===== src/rtl/day_time_pkg.sv =====
// Shared types, constants and calendar helpers for the day/time record parser.
// The calendar helpers are only referenced when DAY_MONTH_CHECK_EN is defined.
package day_time_pkg;

  typedef enum logic [3:0] {
    ST_IDLE  = 4'd0,
    ST_YEAR  = 4'd1,
    ST_SEP_Y = 4'd2,
    ST_MON   = 4'd3,
    ST_SEP_M = 4'd4,
    ST_DAY   = 4'd5,
    ST_SEP_D = 4'd6,
    ST_HOUR  = 4'd7,
    ST_SEP_H = 4'd8,
    ST_MIN   = 4'd9,
    ST_DONE  = 4'd10,
    ST_ERR   = 4'd11
  } state_t;

  localparam logic [7:0] ASCII_0  = 8'h30;
  localparam logic [7:0] ASCII_9  = 8'h39;

  localparam logic [7:0] MON_MAX  = 8'h12;
  localparam logic [7:0] DAY_MAX  = 8'h31;
  localparam logic [7:0] HOUR_MAX = 8'h23;
  localparam logic [7:0] MIN_MAX  = 8'h59;

  // A two-digit BCD value 10*t+u is a multiple of 4 when t is even and
  // u is 0/4/8, or t is odd and u is 2/6. Bit 4 is the parity of t.
  function automatic logic bcd_div4(input logic [7:0] b);
    if (b[4]) return (b[3:0] == 4'd2) || (b[3:0] == 4'd6);
    else      return (b[3:0] == 4'd0) || (b[3:0] == 4'd4) || (b[3:0] == 4'd8);
  endfunction

  // Last legal day of a BCD month, in BCD.
  function automatic logic [7:0] days_in_month(input logic [7:0] mon, input logic leap);
    case (mon)
      8'h02:                      return leap ? 8'h29 : 8'h28;
      8'h04, 8'h06, 8'h09, 8'h11: return 8'h30;
      default:                    return 8'h31;
    endcase
  endfunction

endpackage


===== src/rtl/day_bcd_field.sv =====
// Two-digit BCD shift accumulator for one record field. o_value already
// includes the digit being accepted this cycle, so the parent can load or
// range-check a field on the same edge that completes it.
module day_bcd_field (
  input  logic       i_clk,
  input  logic       i_rst_n,
  input  logic       i_clr,
  input  logic       i_shift,
  input  logic [3:0] i_digit,
  input  logic [7:0] i_min,
  input  logic [7:0] i_max,
  output logic [7:0] o_value,
  output logic       o_complete,
  output logic       o_in_range
);

  logic [7:0] r_acc;
  logic [1:0] r_cnt;
  logic [7:0] w_next;

  assign w_next     = {r_acc[3:0], i_digit};
  assign o_value    = i_shift ? w_next : r_acc;
  assign o_complete = i_shift && (r_cnt == 2'd1);
  assign o_in_range = (w_next >= i_min) && (w_next <= i_max);

  // Accumulate digits; cleared when a new record starts.
  always_ff @(posedge i_clk or negedge i_rst_n) begin
    if (!i_rst_n) begin
      r_acc <= 8'h00;
      r_cnt <= 2'd0;
    end else if (i_clr) begin
      r_acc <= 8'h00;
      r_cnt <= 2'd0;
    end else if (i_shift) begin
      r_acc <= w_next;
      r_cnt <= r_cnt + 2'd1;
    end
  end

endmodule


===== src/rtl/day_time_parser.sv =====
// Streaming recognizer for YYYY/MM/DD and YYYY/MM/DD/HH/MM records.
// Handshake: in_char is consumed on a rising clk edge exactly when in_valid
// is high; there is no back-pressure, the parser accepts every valid cycle.
// Optional build macro DAY_MONTH_CHECK_EN: check the day against the
// length of the month (with leap years) instead of only 01..31.
module day_time_parser
  import day_time_pkg::*;
#(
  parameter int         YEAR_DIGITS = 4,
  parameter logic [7:0] SEP         = 8'h2F
) (
  input  logic                     clk,
  input  logic                     reset,
  input  logic                     in_valid,
  input  logic [7:0]               in_char,
  input  logic                     fmt,
  output logic                     match,
  output logic                     err,
  output logic [4*YEAR_DIGITS-1:0] year,
  output logic [7:0]               month,
  output logic [7:0]               dayv,
  output logic [7:0]               hour,
  output logic [7:0]               minute
);

  localparam logic [2:0] YCNT_LAST = 3'(YEAR_DIGITS - 1);

  state_t                   r_state;
  state_t                   w_next;
  logic                     r_fmt;
  logic [4*YEAR_DIGITS-1:0] r_year_acc;
  logic [2:0]               r_year_cnt;

  logic w_is_digit, w_is_sep, w_is_other, w_start, w_load, w_day_ok;
  logic [7:0] w_mon_val, w_day_val, w_hour_val, w_min_val;
  logic w_mon_cmp, w_day_cmp, w_hour_cmp, w_min_cmp;
  logic w_mon_rng, w_day_rng, w_hour_rng, w_min_rng;

  assign w_is_digit = (in_char >= ASCII_0) && (in_char <= ASCII_9);
  assign w_is_sep   = (in_char == SEP);
  assign w_is_other = !w_is_digit && !w_is_sep;
  assign w_start    = in_valid && w_is_digit && ((r_state == ST_IDLE) || (r_state == ST_DONE));
  assign w_load     = in_valid && (w_next == ST_DONE) &&
                      ((r_state == ST_DAY) || (r_state == ST_MIN));

  day_bcd_field u_mon (
    .i_clk(clk), .i_rst_n(reset), .i_clr(w_start),
    .i_shift(in_valid && w_is_digit && (r_state == ST_MON)),
    .i_digit(in_char[3:0]), .i_min(8'h01), .i_max(MON_MAX),
    .o_value(w_mon_val), .o_complete(w_mon_cmp), .o_in_range(w_mon_rng)
  );

  day_bcd_field u_day (
    .i_clk(clk), .i_rst_n(reset), .i_clr(w_start),
    .i_shift(in_valid && w_is_digit && (r_state == ST_DAY)),
    .i_digit(in_char[3:0]), .i_min(8'h01), .i_max(DAY_MAX),
    .o_value(w_day_val), .o_complete(w_day_cmp), .o_in_range(w_day_rng)
  );

  day_bcd_field u_hour (
    .i_clk(clk), .i_rst_n(reset), .i_clr(w_start),
    .i_shift(in_valid && w_is_digit && (r_state == ST_HOUR)),
    .i_digit(in_char[3:0]), .i_min(8'h00), .i_max(HOUR_MAX),
    .o_value(w_hour_val), .o_complete(w_hour_cmp), .o_in_range(w_hour_rng)
  );

  day_bcd_field u_min (
    .i_clk(clk), .i_rst_n(reset), .i_clr(w_start),
    .i_shift(in_valid && w_is_digit && (r_state == ST_MIN)),
    .i_digit(in_char[3:0]), .i_min(8'h00), .i_max(MIN_MAX),
    .o_value(w_min_val), .o_complete(w_min_cmp), .o_in_range(w_min_rng)
  );

`ifdef DAY_MONTH_CHECK_EN
  logic [15:0] w_year_pad;
  logic        w_leap;
  assign w_year_pad = 16'(r_year_acc);
  // Century years (low digits 00) are leap only if the century is a multiple of 4.
  assign w_leap   = bcd_div4(w_year_pad[7:0]) &&
                    ((w_year_pad[7:0] != 8'h00) || (YEAR_DIGITS != 4) ||
                     bcd_div4(w_year_pad[15:8]));
  assign w_day_ok = w_day_rng && (w_day_val <= days_in_month(w_mon_val, w_leap));
`else
  assign w_day_ok = w_day_rng;
`endif

  // State register.
  always_ff @(posedge clk or negedge reset) begin
    if (!reset) r_state <= ST_IDLE;
    else        r_state <= w_next;
  end

  // Next-state decode; nothing moves unless a character is accepted.
  always_comb begin
    w_next = r_state;
    if (in_valid) begin
      case (r_state)
        ST_IDLE:  if (w_is_digit) w_next = ST_YEAR;
        ST_YEAR:  if (!w_is_digit) w_next = ST_ERR;
                  else if (r_year_cnt == YCNT_LAST) w_next = ST_SEP_Y;
        ST_MON:   if (!w_is_digit) w_next = ST_ERR;
                  else if (w_mon_cmp) w_next = w_mon_rng ? ST_SEP_M : ST_ERR;
        ST_DAY:   if (!w_is_digit) w_next = ST_ERR;
                  else if (w_day_cmp) w_next = !w_day_ok ? ST_ERR : (r_fmt ? ST_SEP_D : ST_DONE);
        ST_HOUR:  if (!w_is_digit) w_next = ST_ERR;
                  else if (w_hour_cmp) w_next = w_hour_rng ? ST_SEP_H : ST_ERR;
        ST_MIN:   if (!w_is_digit) w_next = ST_ERR;
                  else if (w_min_cmp) w_next = w_min_rng ? ST_DONE : ST_ERR;
        ST_SEP_Y: w_next = w_is_sep ? ST_MON  : ST_ERR;
        ST_SEP_M: w_next = w_is_sep ? ST_DAY  : ST_ERR;
        ST_SEP_D: w_next = w_is_sep ? ST_HOUR : ST_ERR;
        ST_SEP_H: w_next = w_is_sep ? ST_MIN  : ST_ERR;
        ST_DONE:  w_next = w_is_digit ? ST_YEAR : ST_ERR;
        ST_ERR:   if (w_is_other) w_next = ST_IDLE;
        default:  w_next = ST_ERR;
      endcase
    end
  end

  // Year shift register, digit count and format latch for the current record.
  always_ff @(posedge clk or negedge reset) begin
    if (!reset) begin
      r_year_acc <= '0;
      r_year_cnt <= 3'd0;
      r_fmt      <= 1'b0;
    end else if (w_start) begin
      r_year_acc <= {{(4*YEAR_DIGITS-4){1'b0}}, in_char[3:0]};
      r_year_cnt <= 3'd1;
      r_fmt      <= fmt;
    end else if (in_valid && w_is_digit && (r_state == ST_YEAR)) begin
      r_year_acc <= {r_year_acc[4*YEAR_DIGITS-5:0], in_char[3:0]};
      r_year_cnt <= r_year_cnt + 3'd1;
    end
  end

  // Registered status flags and decoded fields; fields change only on DONE entry.
  always_ff @(posedge clk or negedge reset) begin
    if (!reset) begin
      match  <= 1'b0;
      err    <= 1'b0;
      year   <= '0;
      month  <= 8'h00;
      dayv   <= 8'h00;
      hour   <= 8'h00;
      minute <= 8'h00;
    end else begin
      match <= (w_next == ST_DONE);
      err   <= (w_next == ST_ERR);
      if (w_load) begin
        year   <= r_year_acc;
        month  <= w_mon_val;
        dayv   <= w_day_val;
        hour   <= r_fmt ? w_hour_val : 8'h00;
        minute <= r_fmt ? w_min_val  : 8'h00;
      end
    end
  end

endmodule


===== config.mk =====
export PLATFORM = ihp-sg13g2
export DESIGN_NAME = day_time_parser
export DESIGN_NICKNAME = d
export VERILOG_FILES = /design/src/rtl/day_time_pkg.sv /design/src/rtl/day_bcd_field.sv /design/src/rtl/day_time_parser.sv
export SDC_FILE = /design/constraint.sdc
export NUM_CORES = 1
export LEC_CHECK = 0
export BUFFER_PORTS_ARGS = -buffer_cell sg13g2_buf_2
export CAP_MARGIN = 20
export CELL_PAD_IN_SITES_DETAIL_PLACEMENT = 1
export CELL_PAD_IN_SITES_GLOBAL_PLACEMENT = 1
export CORE_ASPECT_RATIO = 0.6
export CORE_MARGIN = 20
export CORE_UTILIZATION = 48
export DETAILED_ROUTE_END_ITERATION = 7
export GPL_TIMING_DRIVEN = 0
export PLACE_DENSITY_LB_ADDON = 0.1
export SYNTH_ARGS = -nofsm -noshare
export SYNTH_HDL_FRONTEND = slang
export SYNTH_SLANG_ARGS = --single-unit

===== constraint.sdc =====
create_clock -name clk -period 2.1 [get_ports clk]
set_input_delay 0.315 -clock clk [delete_from_list [all_inputs] [get_ports clk]]
set_output_delay 0.315 -clock clk [all_outputs]
set_load 0.01 [all_outputs]

# Yosys cells after proc, flatten, opt, wreduce, memory -nomap -nowiden

Cells that the tools add are included.

Shifts and indexed selects: 0
Reduce and logical (&&, ||, !) cells: 29
Bitwise operators: 0
Magnitude comparators: 10
Multipliers: 0
Divide/modulo/power cells: 0
Multiplexer cells: 46
Add/subtract/negate cells: 5
Eq/ne operators: 19

Operators by type and width:

| cell                | number |
|---|---|
| $mux 4              | 20 |
| $mux 8              | 10 |
| $pmux 4 s12         | 1 |
| $ge 8x1->1 const B  | 4 |
| $mux 16             | 2 |
| $eq 4x4->1 const B  | 6 |
| $le 8x6->1 const B  | 3 |
| $mux 2              | 10 |
| $logic_and 1x1->1   | 19 |
| $eq 4x3->1 const B  | 4 |
| $reduce_bool 2->1   | 5 |
| $add 2x1->2 const B | 4 |
| $eq 2x1->1 const B  | 4 |
| $eq 4x2->1 const B  | 2 |
| $eq 8x6->1 const B  | 1 |
| $ge 8x6->1 const B  | 1 |
| $le 8x5->1 const B  | 1 |
| $le 8x7->1 const B  | 1 |
| $mux 3              | 2 |
| $eq 4x1->1 const B  | 1 |
| $logic_not 4->1     | 1 |
| $add 3x1->3 const B | 1 |
| $eq 3x2->1 const B  | 1 |
| $logic_not 1->1     | 2 |
| other kinds (2)     | 3 |

Bits in registers: 114
Input bits: 12
Bits in read-only memories: 0
Memory bits (writable): 0
Memories: 0
Latch bits: 0

# Depth between registers and ports, before layout

Gate-level depths: netlist (run 1).

Word-level depth: 12
Gate-level depth with buffers: 12

# By module

A second synthesis (run 1) with hierarchy kept.

Cell total of the unflattened synthesis: 673
Area, all modules: 11627.9 sq um

Modules (own cells, without submodules):

| module          | instances | area an instance (sq um) | cells an instance |
|---|---|---|---|
| day_time_parser | 1         | 6490.0                   | 317 |
| day_bcd_field   | 4         | 1284.5                   | 89 |

# Worst setup path before layout (run 1)

OpenSTA, ideal clock, no wires.

Path type: input port to flip-flop
Start point: input in_char[1]
End point: register dayv[7]
Slack: 0.255 ns
Stages on the path: 12
Library setup time: 0.122 ns
Arrival time: 1.723 ns
Cell sequence: buf_4 > o21ai_1 > nand4_1 > buf_2 > o21ai_1 > a22oi_1 > o21ai_1 > nand4_1 > nor3_2 > buf_8 > buf_8 > mux2_1

Longest elaborated chain between the ends: 12

RTL lines:

| what                                            | line                   | source |
|---|---|---|
| start: declaration                              | day_time_parser.sv:15  | `input logic [7:0] in_char,` |
| $ge 8x6->1 / $le 8x6->1 (equally long branches) | day_time_parser.sv:39  | `assign w_is_digit = (in_char >= ASCII_0) && (in_char <= ASCII_9);` |
| $logic_and 1x1->1                               | day_time_parser.sv:39  |  |
| $logic_and 1x1->1                               | n/a                    |  |
| $logic_and 1x1->1, on equally long branches     | n/a                    |  |
| $logic_and 1x1->1                               | day_bcd_field.sv:23    | `assign o_complete = i_shift && (r_cnt == 2'd1);` |
| $mux 4, on equally long branches (2 in series)  | n/a                    |  |
| $pmux 4 s12                                     | day_time_parser.sv:97  | `case (r_state)` |
| $mux 4                                          | day_time_parser.sv:96  | `if (in_valid) begin` |
| $eq 4x4->1                                      | day_time_parser.sv:43  | `assign w_load = in_valid && (w_next == ST_DONE) &&` |
| $logic_and 1x1->1 (2 in series)                 | day_time_parser.sv:43  |  |
| end signal: assignment                          | day_time_parser.sv:152 | `dayv <= w_day_val;` |
| end: declaration                                | day_time_parser.sv:21  | `output logic [7:0] dayv,` |

Several ways; a longest one is shown, not always the timed one.
A chain may end at the register's enable or synchronous reset.

# Worst setup path after layout (run 1)

Start point: input in_char[2]
End point: register year[11]

Longest elaborated chain between the ends: 12

RTL lines:

| what                                            | line                   | source |
|---|---|---|
| $ge 8x6->1 / $le 8x6->1 (equally long branches) | day_time_parser.sv:39  |  |
| $logic_and 1x1->1                               | day_time_parser.sv:39  |  |
| $logic_and 1x1->1                               | n/a                    |  |
| $logic_and 1x1->1, on equally long branches     | n/a                    |  |
| $logic_and 1x1->1                               | day_bcd_field.sv:23    |  |
| $mux 4, on equally long branches (2 in series)  | n/a                    |  |
| $pmux 4 s12 *                                   | day_time_parser.sv:97  |  |
| $mux 4 *                                        | day_time_parser.sv:96  |  |
| $eq 4x4->1 *                                    | day_time_parser.sv:43  |  |
| $logic_and 1x1->1 * (2 in series)               | day_time_parser.sv:43  |  |
| end signal: assignment                          | day_time_parser.sv:150 | `year <= r_year_acc;` |
| end: declaration                                | day_time_parser.sv:19  | `output logic [4*YEAR_DIGITS-1:0] year,` |

Every way passes the cells marked *; elsewhere a longest branch is shown, timed or not.

==> flow_summary.ini, run 1 <==
[timing]
final.min_clock_period_ns = 2.02
hold_viol_final = 0
rsz0062_at_grt = no
finalSetupTns_ns = 0
setup_viol = 0
fin_crit_sh_pct = 96.4
fin_ws_ns = 0.0750
worst_hold_slack_ns = 0.124
slew_viol_final = 0
fin_skew_ns = 0.00767
slew-limit-headroom_pct = 84.5
drv_fanout = 1
max_freq_mhz = 494
tightest_slew_ns = 0.388

[clock_tree]
cts_tree = built
htree_levels = 5
cts_buffers = 49
clockBufferDepth = 3
clock_latency_ns = 0.37
cts.clk_slew.worst_paths_ns = 0.02
root_buffer = buf_8
cts_sinks = 113

[synthesis]
synth_seq_cells = 113
ys_seq_area_share_pct = 58.7
yosys.area.top_type = dfrbpq_1
synth_cells = 447
synth_top_area_share_pct = 58.7
synth_ff_type = dfrbpq_1
synthTopCellsByCount = dfrbpq_1 (113), mux2_1 (83), nor2b_1 (35)
ys_types = 32
synthTopCellsByArea = dfrbpq_1 (59%), mux2_1 (16%), nor2b_1 (3.4%)
synth_nets = 459
synthesis.area_um2 = 9430
synth_area_per_cell_um2 = 21.1
synth.most_common_cell = dfrbpq_1
synth_warnings = 1

[placement]
hpwl_um = 14900
routabilityCongestion = 0.496
pre_cts_slack_ns = -0.903
io_buffers = 57

[critical_path]
r2r_cells = 13
reg2reg_from = r_state[2]$_DFF_PN0_
cpMostUsedCell = buf_2
cp.arrival_ns = 2.26
reg2reg_to = year[11]$_DFFE_PN0P_
cp-start-kind = input port
criticalPathCategory = input port to register
reg2reg_slack_ns = 0.10
worst-path-max-fanout = 8
cp_slowest_stage_delay_ns = 0.18
slowest_stage = mux2_1
end_kind = register
required_ns = 2.34
crit_chain = buf_4, buf_2, o21ai_1, buf_1, nand4_1, buf_2, o21ai_1, a22oi_1, o21ai_1, nand4_1, buf_2, nor3_2, buf_2, buf_4, buf_4, mux2_1

[min_path]
worstHoldStart = fmt
min_to = r_fmt$_DFFE_PN0P_
hp-class = input port to register
whs_path_depth = 3

[floorplanning]
rows = 28
fp.dieW_um = 221
num_tap_cells = 0
die_h_um = 149
fp.coreArea_um2 = 19100
pin_count = 62
die_area_um2 = 32800
start_util_pct = 49.3

[power_and_ir_drop]
p_int_uw = 6080
p_per_area_nw_per_um2 = 630
combPwrFrac_pct = 14.7
power_frac_seq_pct = 43.6
total_power_uw = 7610
p_leak_uw = 0.483
vdd_drop_max_uv = 6310
p_clk_share_pct = 41.7
switching_power_uw = 1530
switching_share_pct = 20.1

[global_route]
grt_util_all_layers_pct = 8.68
grt_pass1_vias = 4339
grt_max_degree = 17
antenna_found_initial = 0
grt_overflow = 0
grt_pass1_wl_um = 32000

[route]
dr.pass1.iters = 4
vias = 3892
drc_errors = 0
dr.first_iter.drc_count = 215
wire_per_inst_um = 33.3
vias_per_cell = 6.24
detail_route.wirelength_um = 20800
antenna_left = 0

[outcome]
status = complete, but fails checks
violations = max-fanout violations

[finish]
utilization_pct = 63.3
syn_to_final_growth_pct = 28.2
nets = 623
fill_cells = 1087
drive_gt1_share_pct = 23.9
antenna_cells = 0

[flow_run]
cap_viol_max_count = 0
registers in the layout, indices dropped and copies added, names as in the netlist, 2 cells and up:
| register | flops |
|---|---|
| r_year_acc | 16 |
| year | 16 |
| dayv | 8 |
| hour | 8 |
| minute | 8 |
| month | 8 |
| u_day.r_acc | 8 |
| u_hour.r_acc | 8 |
| u_mon.r_acc | 8 |
| u_min.r_acc | 7 |
| r_state | 4 |
| r_year_cnt | 3 |
| u_day.r_cnt | 2 |
| u_hour.r_cnt | 2 |
| u_min.r_cnt | 2 |
| u_mon.r_cnt | 2 |
power groups by stage:
stage | clock (uW) | sequential, uW | combinational, uW
6_report | 3170 | 3320 | 1120
3_5_place_dp | 0 | 3340 | 1010
3_3_place_gp | 0 | 3340 | 935
4_1_cts | 3190 | 3320 | 1060
2_1_floorplan | 0 | 3330 | 681
5_1_grt | 3310 | 3340 | 1200
per-stage QoR:
stage	instances	instance area (um^2)
floorplan	447	9430
global placement	504	9940
detailed placement	548	10300
CTS	618	12000
global route	624	12100
finish	624	12100
worst max-delay path by stage:
stage	startpoint	end	slack (ns)
final	in_char[2]	year[11]$_DFFE_PN0P_	0.08
after global routing	r_state[1]$_DFF_PN0_	year[11]$_DFFE_PN0P_	0.0002
after CTS	r_state[2]$_DFF_PN0_	minute[3]$_DFFE_PN0P_	-0.02
after detailed placement	in_char[1]	minute[3]$_DFFE_PN0P_	-0.90
after global placement	in_valid	year[15]$_DFFE_PN0P_	-0.18
after floorplan	in_char[1]	dayv[7]$_DFFE_PN0P_	0.26
cells by family (layout without fill, tap and decap cells):
group	count (synthesis)	count (layout)	synth area share (%)
XOR/XNOR	12	12	1.85
flip-flops	113	113	58.7
AO/OA/AOI/OAI	44	44	4.85
AND/OR/NAND/NOR	146	146	14.2
buffers and inverters	49	226	4.41
multiplexers	83	83	16.0
final cells by class:
type	instances	area (um^2)	area share [%]
Timing Repair Buffer	113	1040	8.57
Clock inverter	15	81.6	0.676
Sequential cell	113	5540	45.8
Inverter	19	103	0.856
Multi-Input combinational cell	285	3510	29.0
Clock buffer	49	1500	12.4
Buffer	30	316	2.61
critical path: cells and delay by family:
kind	cells	cell delay, ns
buffers and inverters	8	0.95
AOI/OAI and AO/OA	4	0.44
and+or+nand+nor	3	0.38
muxes	1	0.18
per-layer routing:
metal | vias to the layer above | wire, um | track usage, % | share of wire (%)
Metal1 | 1980 | - | - | -
Metal2 | 1868 | 11000 | 21.0 | 53
Metal3 | 44 | 9580 | 14.4 | 46
Metal4 | 0 | 211 | 0.124 | 1.0
Metal5 | - | 0 | 0 | 0
timing repair:
action,CTS,global route
endpoints found under the hold margin,0,0
pin swaps,7,6
gates resized for setup,21,17
setup buffers,6,7
hold buffers,0,0
endpoints found under the setup margin,50,56
cell usage in the layout, fill, tap and decap left out, types with 6 or more instances in the layout:
master and instances:
inv_1 34, mux2_1 83, xor2_1 8, nand2b_1 6
nor3_1 10, nand2_1 13, buf_8 39, and2_1 20
o21ai_1 11, nand4_1 6, nand3_1 10, a21oi_1 11
nor2_1 23, buf_1 54, dfrbpq_1 112, buf_4 12
buf_2 71, a22oi_1 15, nor2b_1 33, buf_16 16
Note: power is estimated with default switching activity, not from simulation.
==> run 2, diff against run 1 <==
--- a/config.mk
+++ b/config.mk
@@ -5,15 +5,17 @@
 export SDC_FILE = /design/constraint.sdc
 export NUM_CORES = 1
 export LEC_CHECK = 0
+export ABC_AREA = 1
 export BUFFER_PORTS_ARGS = -buffer_cell sg13g2_buf_2
 export CAP_MARGIN = 20
 export CELL_PAD_IN_SITES_DETAIL_PLACEMENT = 1
 export CELL_PAD_IN_SITES_GLOBAL_PLACEMENT = 1
 export CORE_ASPECT_RATIO = 0.6
 export CORE_MARGIN = 20
-export CORE_UTILIZATION = 48
+export CORE_UTILIZATION = 47
 export DETAILED_ROUTE_END_ITERATION = 7
 export GPL_TIMING_DRIVEN = 0
+export HOLD_SLACK_MARGIN = 0.03
 export PLACE_DENSITY_LB_ADDON = 0.1
 export SYNTH_ARGS = -nofsm -noshare
 export SYNTH_HDL_FRONTEND = slang
==> run 2 against run 1 <==
  * The run still ends with max-fanout violations unresolved
  * Largest cell class unchanged
  * Sequential power grew 24%
  * Combinational power grew 92%
  * Via count grew 38%
  * Critical endpoint is now minute[0]$_DFFE_PN0P_
  * Largest power group unchanged
  * Flip-flop and latch count is the same
  * Register-to-register slack lost 0.09 ns
  * Worst hold slack gained 0.022 ns
  * Setup slack lost 0.060 ns
  * Sequential share of layout area shrank 5.2 points
  * Clock skew shrank 0.0023 ns
  * Utilization grew 1.6 points
  * Total power grew 24%
  * Fmax shrank 2.9%
==> flow_summary.ini, run 2 <==
[outcome]
status = complete, but fails checks
violations = max-fanout violations

[timing]
setup_viol = 0
drv_fanout = 1
slew_viol_final = 0
max_freq_mhz = 480
slew-limit-headroom_pct = 86.4
final.min_clock_period_ns = 2.09
hold_viol_final = 0
rsz0062_at_grt = yes
fin_ws_ns = 0.0146
tightest_slew_ns = 0.340
fin_crit_sh_pct = 99.3
fin_skew_ns = 0.00536

[clock_tree]
htree_levels = 5
cts_sinks = 113
root_buffer = buf_8
clockBufferDepth = 3
clock_latency_ns = 0.36
cts.clk_slew.worst_paths_ns = 0.03
cts_tree = built
cts_buffers = 49

[floorplanning]
pin_count = 62
fp.dieW_um = 232
rows = 29
start_util_pct = 49.5
die_area_um2 = 36000
die_h_um = 155
fp.coreArea_um2 = 21000
num_tap_cells = 0

[route]
top_layer = Metal4
vias = 5353
metal4_length_um = 570
vias_per_cell = 5.96
dr.first_iter.drc_count = 239
drt-metal2-wl_um = 14400
wl_metal3_um = 12500
detail_route.wirelength_um = 27500
dr.pass1.iters = 4
drc_errors = 0
antenna_left = 0
wire_per_inst_um = 30.6

[power_and_ir_drop]
p_clk_share_pct = 33.8
switching_power_uw = 2370
p_int_uw = 7080
combPwrFrac_pct = 22.8
total_power_uw = 9460
switching_share_pct = 25.1
power_frac_seq_pct = 43.5
p_leak_uw = 0.471
vdd_drop_max_uv = 25200
p_per_area_nw_per_um2 = 694

[finish]
drive_gt1_share_pct = 24.9
utilization_pct = 64.9
nets = 897
biggestRegsByFlops = r_year_acc (16), year (16)
final_common_cell = nand2_1
layout_common_cells = nand2_1 (137), dfrbpq_1 (112), buf_1 (94), nor2_1 (92), inv_1 (82)
antenna_cells = 0
syn_to_final_growth_pct = 31.1

[critical_path]
slowest_stage = dfrbpq_1
criticalPathCategory = register to register
cp_slowest_stage_delay_ns = 0.18
crit_chain = buf_8, buf_16, inv_8, nor2_2, inv_2, nor2_2, nand3_1, nor2b_2, buf_1, inv_1, nand2_1, a21oi_2, nor2_1, nand2_1, nand2_2, buf_1, buf_1, buf_4, nand4_1, nand2_2
cp-start-kind = register
end_kind = register
cpMostUsedCell = buf_1
required_ns = 2.34
worst-path-max-fanout = 8
cp.arrival_ns = 2.32

[synthesis]
synth_cells = 684
synth_warnings = 1
synth_area_per_cell_um2 = 15.2
synth_mux_area_share_pct = 0
synth_top_area_share_pct = 53.3
synthTopCellsByCount = nand2_1 (159), dfrbpq_1 (113), nor2_1 (96)
synthSimpleGateAreaFrac_pct = 29.6
synth_comb_area_leader = simple AND/OR/NAND/NOR gates
ys_types = 24
yosys.area.top_type = dfrbpq_1
synth_nets = 696
synthesis.area_um2 = 10400
synth.most_common_cell = nand2_1
synth_seq_cells = 113
synth_ff_type = dfrbpq_1
synthTopCellsByArea = dfrbpq_1 (53%), nand2_1 (11%), nor2_1 (6.7%)
ys_seq_area_share_pct = 53.3
synth_xor_area_share_pct = 0
synth_compound_area_share_pct = 7.58

[global_route]
grt_max_degree = 17
antenna_found_initial = 0
grt_pass1_vias = 5644
grt_pass1_wl_um = 41300
grt_util_all_layers_pct = 9.98
grt_overflow = 0

[min_path]
hp-class = input port to register

[placement]
routabilityCongestion = 0.499
hpwl_um = 19600
pre_cts_slack_ns = -1.01
io_buffers = 58

[flow_run]
cap_viol_max_count = 0
==> run 2: cell count changes after synthesis, moves of 24 or more <==
cell / before / now
a21oi_1: 11 / 35
mux2_1: 83 / 0
inv_1: 19 / 69
nor2_1: 23 / 96
nand2_1: 15 / 159
nor2b_1: 35 / 5
nand4_1: 6 / 49
o21ai_1: 11 / 42
==> run 2: area by class of cell <==
type | instances | area [um^2]
timing repair buffer | 151 | 1510
fill | 1358 | 7370
clock inverter | 15 | 81.6
multi-input combinational | 456 | 3990
inverter | 70 | 397
buffer | 44 | 608
clock buffer | 49 | 1500
sequential | 113 | 5540
==> run 2: critical path, delay by kind of cell (launching register included) <==
kind | cells | cell delay [ns]
AOI/OAI and AO/OA | 1 | 0.07
buffers and inverters | 9 | 0.76
DFF | 1 | 0.18
and+or+nand+nor | 10 | 0.92
==> run 2: cells by family (layout without fill, tap and decap cells) <==
group,count (synthesis),in the layout
AOI/OAI and AO/OA,84,84
and+or+nand+nor,372,372
DFF,113,113
buffers and inverters,115,329
==> run 2: metal layers <==
metal	up-vias	global-route usage (%)
Metal4	0	0.0494
Metal2	2556	24.5
Metal5	-	0
Metal3	102	16.4
Metal1	2695	-
==> run 2: path summary, 6_finish.rpt <==
| path | slack, ns | cells after the start | start | to |
|---|---|---|---|---|
| max | 0.01 | 20 | r_state[0]$_DFF_PN0_ | minute[0]$_DFFE_PN0P_ |
| min | 0.15 | 3 | fmt | r_fmt$_DFFE_PN0P_ |
| max reg2reg | 0.01 | 20 | r_state[0]$_DFF_PN0_ | minute[0]$_DFFE_PN0P_ |
| min reg2reg | 0.28 | 1 | minute[7]$_DFFE_PN0P_ | minute[7]$_DFFE_PN0P_ |
| max in group asynchronous | 0.99 | 5 | reset | r_year_acc[0]$_DFFE_PN0P_ |
| min in group asynchronous | 0.53 | 3 | reset | year[7]$_DFFE_PN0P_ |
==> run 2: stage by stage <==
stage | hold WS [ns] | instances | area (um^2) | TNS [ns]
5_1_grt | 0.123 | 898 | 13600 | -1.83
4_1_cts | 0.124 | 882 | 13300 | 0
6_report | 0.146 | 898 | 13600 | 0
3_5_place_dp | 0.271 | 800 | 11300 | -31.42
3_3_place_gp | 0.267 | 742 | 10900 | -0.420
2_1_floorplan | 0.267 | 684 | 10400 | 0
==> run 2: power by group through the flow <==
| stage | Combinational (uW) | Sequential, uW | Clock [uW] |
|---|---|---|---|
| 6_report | 2150 | 4110 | 3190 |
| 5_1_grt | 2370 | 4160 | 3320 |
| 4_1_cts | 1970 | 4100 | 3200 |
| 3_5_place_dp | 1830 | 4110 | 0 |
| 3_3_place_gp | 1680 | 4090 | 0 |
| 2_1_floorplan | 1040 | 4120 | 0 |
==> run 2: repair_timing <==
item / 4_1_cts / 5_1_grt
pin swaps: 9 / 15
gates resized for setup: 37 / 51
cloned: 0 / 0
endpoints found under the hold margin: 0 / 0
hold buffers: 0 / 0
endpoints found under the setup margin: 51 / 57
setup buffers: 18 / 17
